===== src/rtl/chunked_serial_adder.sv =====
// Multi-cycle WIDTH-bit adder, CHUNK bits per clock; done pulses with sum/cout.
// Define CHUNKED_ADDER_OVF_EN to add the signed overflow output ovf.
module chunked_serial_adder #(
  parameter int WIDTH = 16,
  parameter int CHUNK = 4
) (
  input  logic             clk,
  input  logic             rst_n,
  input  logic             start,
  input  logic [WIDTH-1:0] a,
  input  logic [WIDTH-1:0] b,
  input  logic             ci,
  output logic             busy,
  output logic             done,
  output logic [WIDTH-1:0] sum,
  output logic             cout
`ifdef CHUNKED_ADDER_OVF_EN
  ,
  output logic             ovf
`endif
);

  localparam int NCHUNK = WIDTH / CHUNK;
  localparam int IW = (NCHUNK > 1) ? $clog2(NCHUNK) : 1;

  typedef enum logic {
    IDLE,
    RUN
  } state_t;

  state_t           state;
  logic [WIDTH-1:0] ra;
  logic [WIDTH-1:0] rb;
  logic [WIDTH-1:0] partial;
  logic [WIDTH-1:0] partial_n;
  logic             carry;
  logic [IW-1:0]    idx;

  logic [CHUNK-1:0] ca;
  logic [CHUNK-1:0] cb;
  logic [CHUNK-1:0] s;
  logic             c;
  logic             last;

  always_comb begin
    ca        = ra[idx*CHUNK +: CHUNK];
    cb        = rb[idx*CHUNK +: CHUNK];
    {c, s}    = {1'b0, ca} + {1'b0, cb}
              + {{CHUNK{1'b0}}, carry};
    partial_n = partial;
    partial_n[idx*CHUNK +: CHUNK] = s;
    last      = (idx == IW'(NCHUNK - 1));
  end

`ifdef CHUNKED_ADDER_OVF_EN
  // Carry into the MSB recovered from the MSB's own sum bit.
  logic msb_cin;
  assign msb_cin = ca[CHUNK-1] ^ cb[CHUNK-1] ^ s[CHUNK-1];
`endif

  always_ff @(posedge clk or negedge rst_n) begin
    if (!rst_n) begin
      state   <= IDLE;
      busy    <= 1'b0;
      done    <= 1'b0;
      sum     <= '0;
      cout    <= 1'b0;
      ra      <= '0;
      rb      <= '0;
      partial <= '0;
      carry   <= 1'b0;
      idx     <= '0;
`ifdef CHUNKED_ADDER_OVF_EN
      ovf     <= 1'b0;
`endif
    end else begin
      done <= 1'b0;
      unique case (state)
        IDLE: begin
          if (start) begin
            ra      <= a;
            rb      <= b;
            carry   <= ci;
            partial <= '0;
            idx     <= '0;
            busy    <= 1'b1;
            state   <= RUN;
          end
        end
        RUN: begin
          partial <= partial_n;
          carry   <= c;
          idx     <= idx + 1'b1;
          if (last) begin
            sum   <= partial_n;
            cout  <= c;
            done  <= 1'b1;
            busy  <= 1'b0;
            state <= IDLE;
`ifdef CHUNKED_ADDER_OVF_EN
            ovf   <= msb_cin ^ c;
`endif
          end
        end
        default: state <= IDLE;
      endcase
    end
  end

endmodule


===== config.mk =====
export PLATFORM = asap7
export DESIGN_NAME = chunked_serial_adder
export DESIGN_NICKNAME = d
export VERILOG_FILES = /design/src/rtl/chunked_serial_adder.sv
export SDC_FILE = /design/constraint.sdc
export NUM_CORES = 1
export LEC_CHECK = 0
export ABC_AREA = 1
export BUFFER_PORTS_ARGS = -buffer_cell BUFx2_ASAP7_75t_R
export CAP_MARGIN = 10
export CORE_AREA = 1 1 10.4 10.6
export CORNER = BC
export CTS_CLUSTER_SIZE = 28
export DETAILED_ROUTE_END_ITERATION = 16
export DIE_AREA = 0 0 11.4 11.6
export PLACE_DENSITY = 0.83
export SLEW_MARGIN = 10
export SYNTH_ARGS = -nofsm -noshare
export SYNTH_HDL_FRONTEND = slang
export SYNTH_SLANG_ARGS = --single-unit

===== constraint.sdc =====
# times in ps, capacitances in fF
create_clock -name clk -period 750 [get_ports clk]
set_clock_uncertainty 5 [all_clocks]
set_input_delay 75 -clock clk [delete_from_list [all_inputs] [get_ports clk]]
set_output_delay 75 -clock clk [all_outputs]
set_load 3 [all_outputs]

==> flow_summary.json <==
{
  "cp_top_family": "flip-flops",
  "slowest_delay_ps": 91,
  "diodes": 0,
  "io_buffers": 54,
  "cts_setup_buffers": 0,
  "switchingPower_uw": 358,
  "final_antenna_net_count": 0,
  "htreeDepth": 3,
  "num_vias": 3211,
  "synth_flop_cell": "DFFASRHQNx1",
  "async_flop_share": 1.00,
  "dp_hpwl_um": 598,
  "die-area_um2": 132,
  "synth-compound-area-share": 0.199,
  "routedWlPerCell_um": 1.54,
  "synth.most_common_cell": "NOR2x1",
  "synth_common_cells": "NOR2x1, DFFASRHQNx1, AO21x1",
  "crit_chain": "INVx4, NOR2x2, INVx1, OAI22x1, AO221x1, FAx1, INVx1, FAx1, INVx1, XOR2x2, AO21x1, OAI21x1",
  "period_minus_slack_ps": 361,
  "grt_usage": 0.0822,
  "first_pass_iters": 4,
  "synth-xor-area-share": 0.00974,
  "post_cts_resized": 0,
  "crit_buf_inv": 4,
  "post-route-util": 0.670,
  "overflow": 0,
  "p_int_uw": 457,
  "setup_slack_ps": 389,
  "root_buffer": "BUFx2",
  "startpoint_type": "flip-flop",
  "coreArea_um2": 88.3,
  "crit_path_end_kind": "flip-flop",
  "drt_iter0_markers": 96,
  "ys_seq_area_frac": 0.499,
  "arrival_ps": 386,
  "postSynthCellCount": 354,
  "synth_top_area_share": 0.499,
  "path_clk_slew_ps": 24,
  "fmax_mhz": 2770,
  "p_leak_nw": 25.4,
  "crit_fanout": 12,
  "cts.path.max_buffers": 2,
  "swShare": 0.439,
  "synth.avg_cell_area_um2": 0.144,
  "cts.sinks": 67,
  "comb_power_share": 0.551,
  "required_ps": 775,
  "reg2regPathDepth": 12,
  "synth.area.top_cells": "DFFASRHQNx1, NOR2x1, AO21x1",
  "drc": 0,
  "ys_ff_latch": 67,
  "hold_path_class": "in2reg",
  "ios": 55,
  "clk_latency_ps": 45,
  "setup_viol": 0,
  "synth_largest_area_cell": "DFFASRHQNx1",
  "stdcell_area_um2": 59.1,
  "worst_pin_slew_ps": 233,
  "drive_gt1_frac": 0.190,
  "placed_area_um2": 57.7,
  "drt_wl_total_um": 829,
  "synth_comb_area_leader": "compound AO/OA/AOI/OAI gates",
  "rsz0062_at_grt": "no",
  "synth_area_um2": 50.9,
  "cts_buffers": 9,
  "ys.warnings.count": 1,
  "cpMostUsedCell": "INVx1",
  "place_congestion": 0.543,
  "nNetsFinal": 503,
  "ys_types": 29,
  "outcome": "complete, no violations",
  "drv_slew": 0,
  "cap_violations": 0,
  "yosys.area_share.simple": 0.192,
  "dp_slack_ps": 391,
  "rows": 35,
  "fin_crit_sh": 0.481,
  "grt_pass1_wl_mm": 1.42,
  "dieHeight_um": 11.6,
  "min_delay_path_depth": 2,
  "fillerInstances": 471,
  "syn_to_final_growth_pct": 16.2,
  "cts_tree": "built",
  "slew_headroom": 0.271,
  "power_density_nw_per_um2": 13800,
  "start_util": 0.576,
  "vdd_drop_max_mv": 3.51,
  "grt_pass1_vias": 3079,
  "finalPower_uw": 814,
  "hold_violations": 0,
  "cp_num_cells": 12,
  "die_w_um": 11.4,
  "seq_power_share": 0.343,
  "tns_ps": 0,
  "grt_max_degree": 68,
  "clkPwrFrac": 0.106,
  "critical_path_class": "reg2reg",
  "synth_fa_ha_area_frac": 0.00802,
  "cts.hold.buffers_added": 0,
  "via_per_inst": 5.96,
  "slowest_stage": "DFFASRHQNx1"
}
[layout make-up]
| type | instances | area [µm²] | area share |
|---|---|---|---|
| multi-input cells | 210 | 20.8 | 0.351 |
| flip-flops and latches | 67 | 25.4 | 0.429 |
| well taps | 70 | 2.04 | 0.0345 |
| clock buffers | 14 | 1.39 | 0.0234 |
| inverters | 56 | 2.60 | 0.0439 |
| clock inverters | 1 | 0.0729 | 0.00123 |
| tie cells | 67 | 2.93 | 0.0496 |
| repair buffers | 54 | 3.94 | 0.0666 |
[per-layer routing]
| layer | global-route usage | vias up | routed length (µm) |
|---|---|---|---|
| M7 | 0 | - | 0 |
| M6 | 0 | 0 | 0 |
| M5 | 0.0312 | 0 | 36 |
| M4 | 0.0248 | 39 | 82 |
| M3 | 0.162 | 196 | 412 |
| M2 | 0.188 | 1712 | 297 |
| M1 | - | 1264 | - |
[path summary, 6_finish.rpt]
check | startpoint | to | slack, ps
min in group asynchronous | rst_n | sum[1]$_DFFE_PN0P_ | 57
max in group asynchronous | rst_n | ra[7]$_DFFE_PN0P_ | 625
setup / recovery | idx[0]$_DFFE_PN0P_ | partial[10]$_DFFE_PN0P_ | 389
setup reg to reg | idx[0]$_DFFE_PN0P_ | partial[10]$_DFFE_PN0P_ | 389
hold / removal | b[9] | rb[9]$_DFFE_PN0P_ | 35
hold reg to reg | busy$_DFFE_PN0P_ | busy$_DFFE_PN0P_ | 43
[power by group through the flow]
stage	logic (mW)	clock network [mW]	registers (mW)
floorplan	0.429	0	0.262
global placement	0.442	0	0.283
detailed placement	0.448	0	0.284
CTS	0.449	0.0865	0.280
global route	0.472	0.0906	0.284
finish	0.449	0.0859	0.280
[cell families after synthesis]
family	after synthesis
simple gates	107
flops	67
fa+ha+maj	2
buf+inv	76
compound gates	98
other cells	1
xor+xnor	3
[flip-flops by register name, summed over array words and instances, names as in the netlist]
register	cells
ra	16
rb	16
sum	16
partial	12
idx	2
busy	1
carry	1
cout	1
done	1
state	1
[stage by stage]
| stage | hold WS (ps) | instances |
|---|---|---|
| final | 34.8 | 539 |
| after global routing | 32.2 | 539 |
| after CTS | 34.1 | 539 |
| after floorplan | 41.0 | 420 |
| after detailed placement | 42.5 | 524 |
| after global placement | 41.8 | 524 |
[cell usage in the layout (no fill, tap or decap), drive strengths merged, types with 3 or more instances in the layout]
master     Yosys  layout
NOR2          74      74
BUF           20      68
DFFASRHQN     67      67
TIEHI          1      67
INV           56      57
AO21          55      55
OAI21         15      15
NAND2         15      15
AND3          13      13
AOI21         11      11
AO22           6       6
AND2           4       4
OAI22          3       3
AOI22          3       3
OA21           3       3
(Power assumes the default switching activity.)
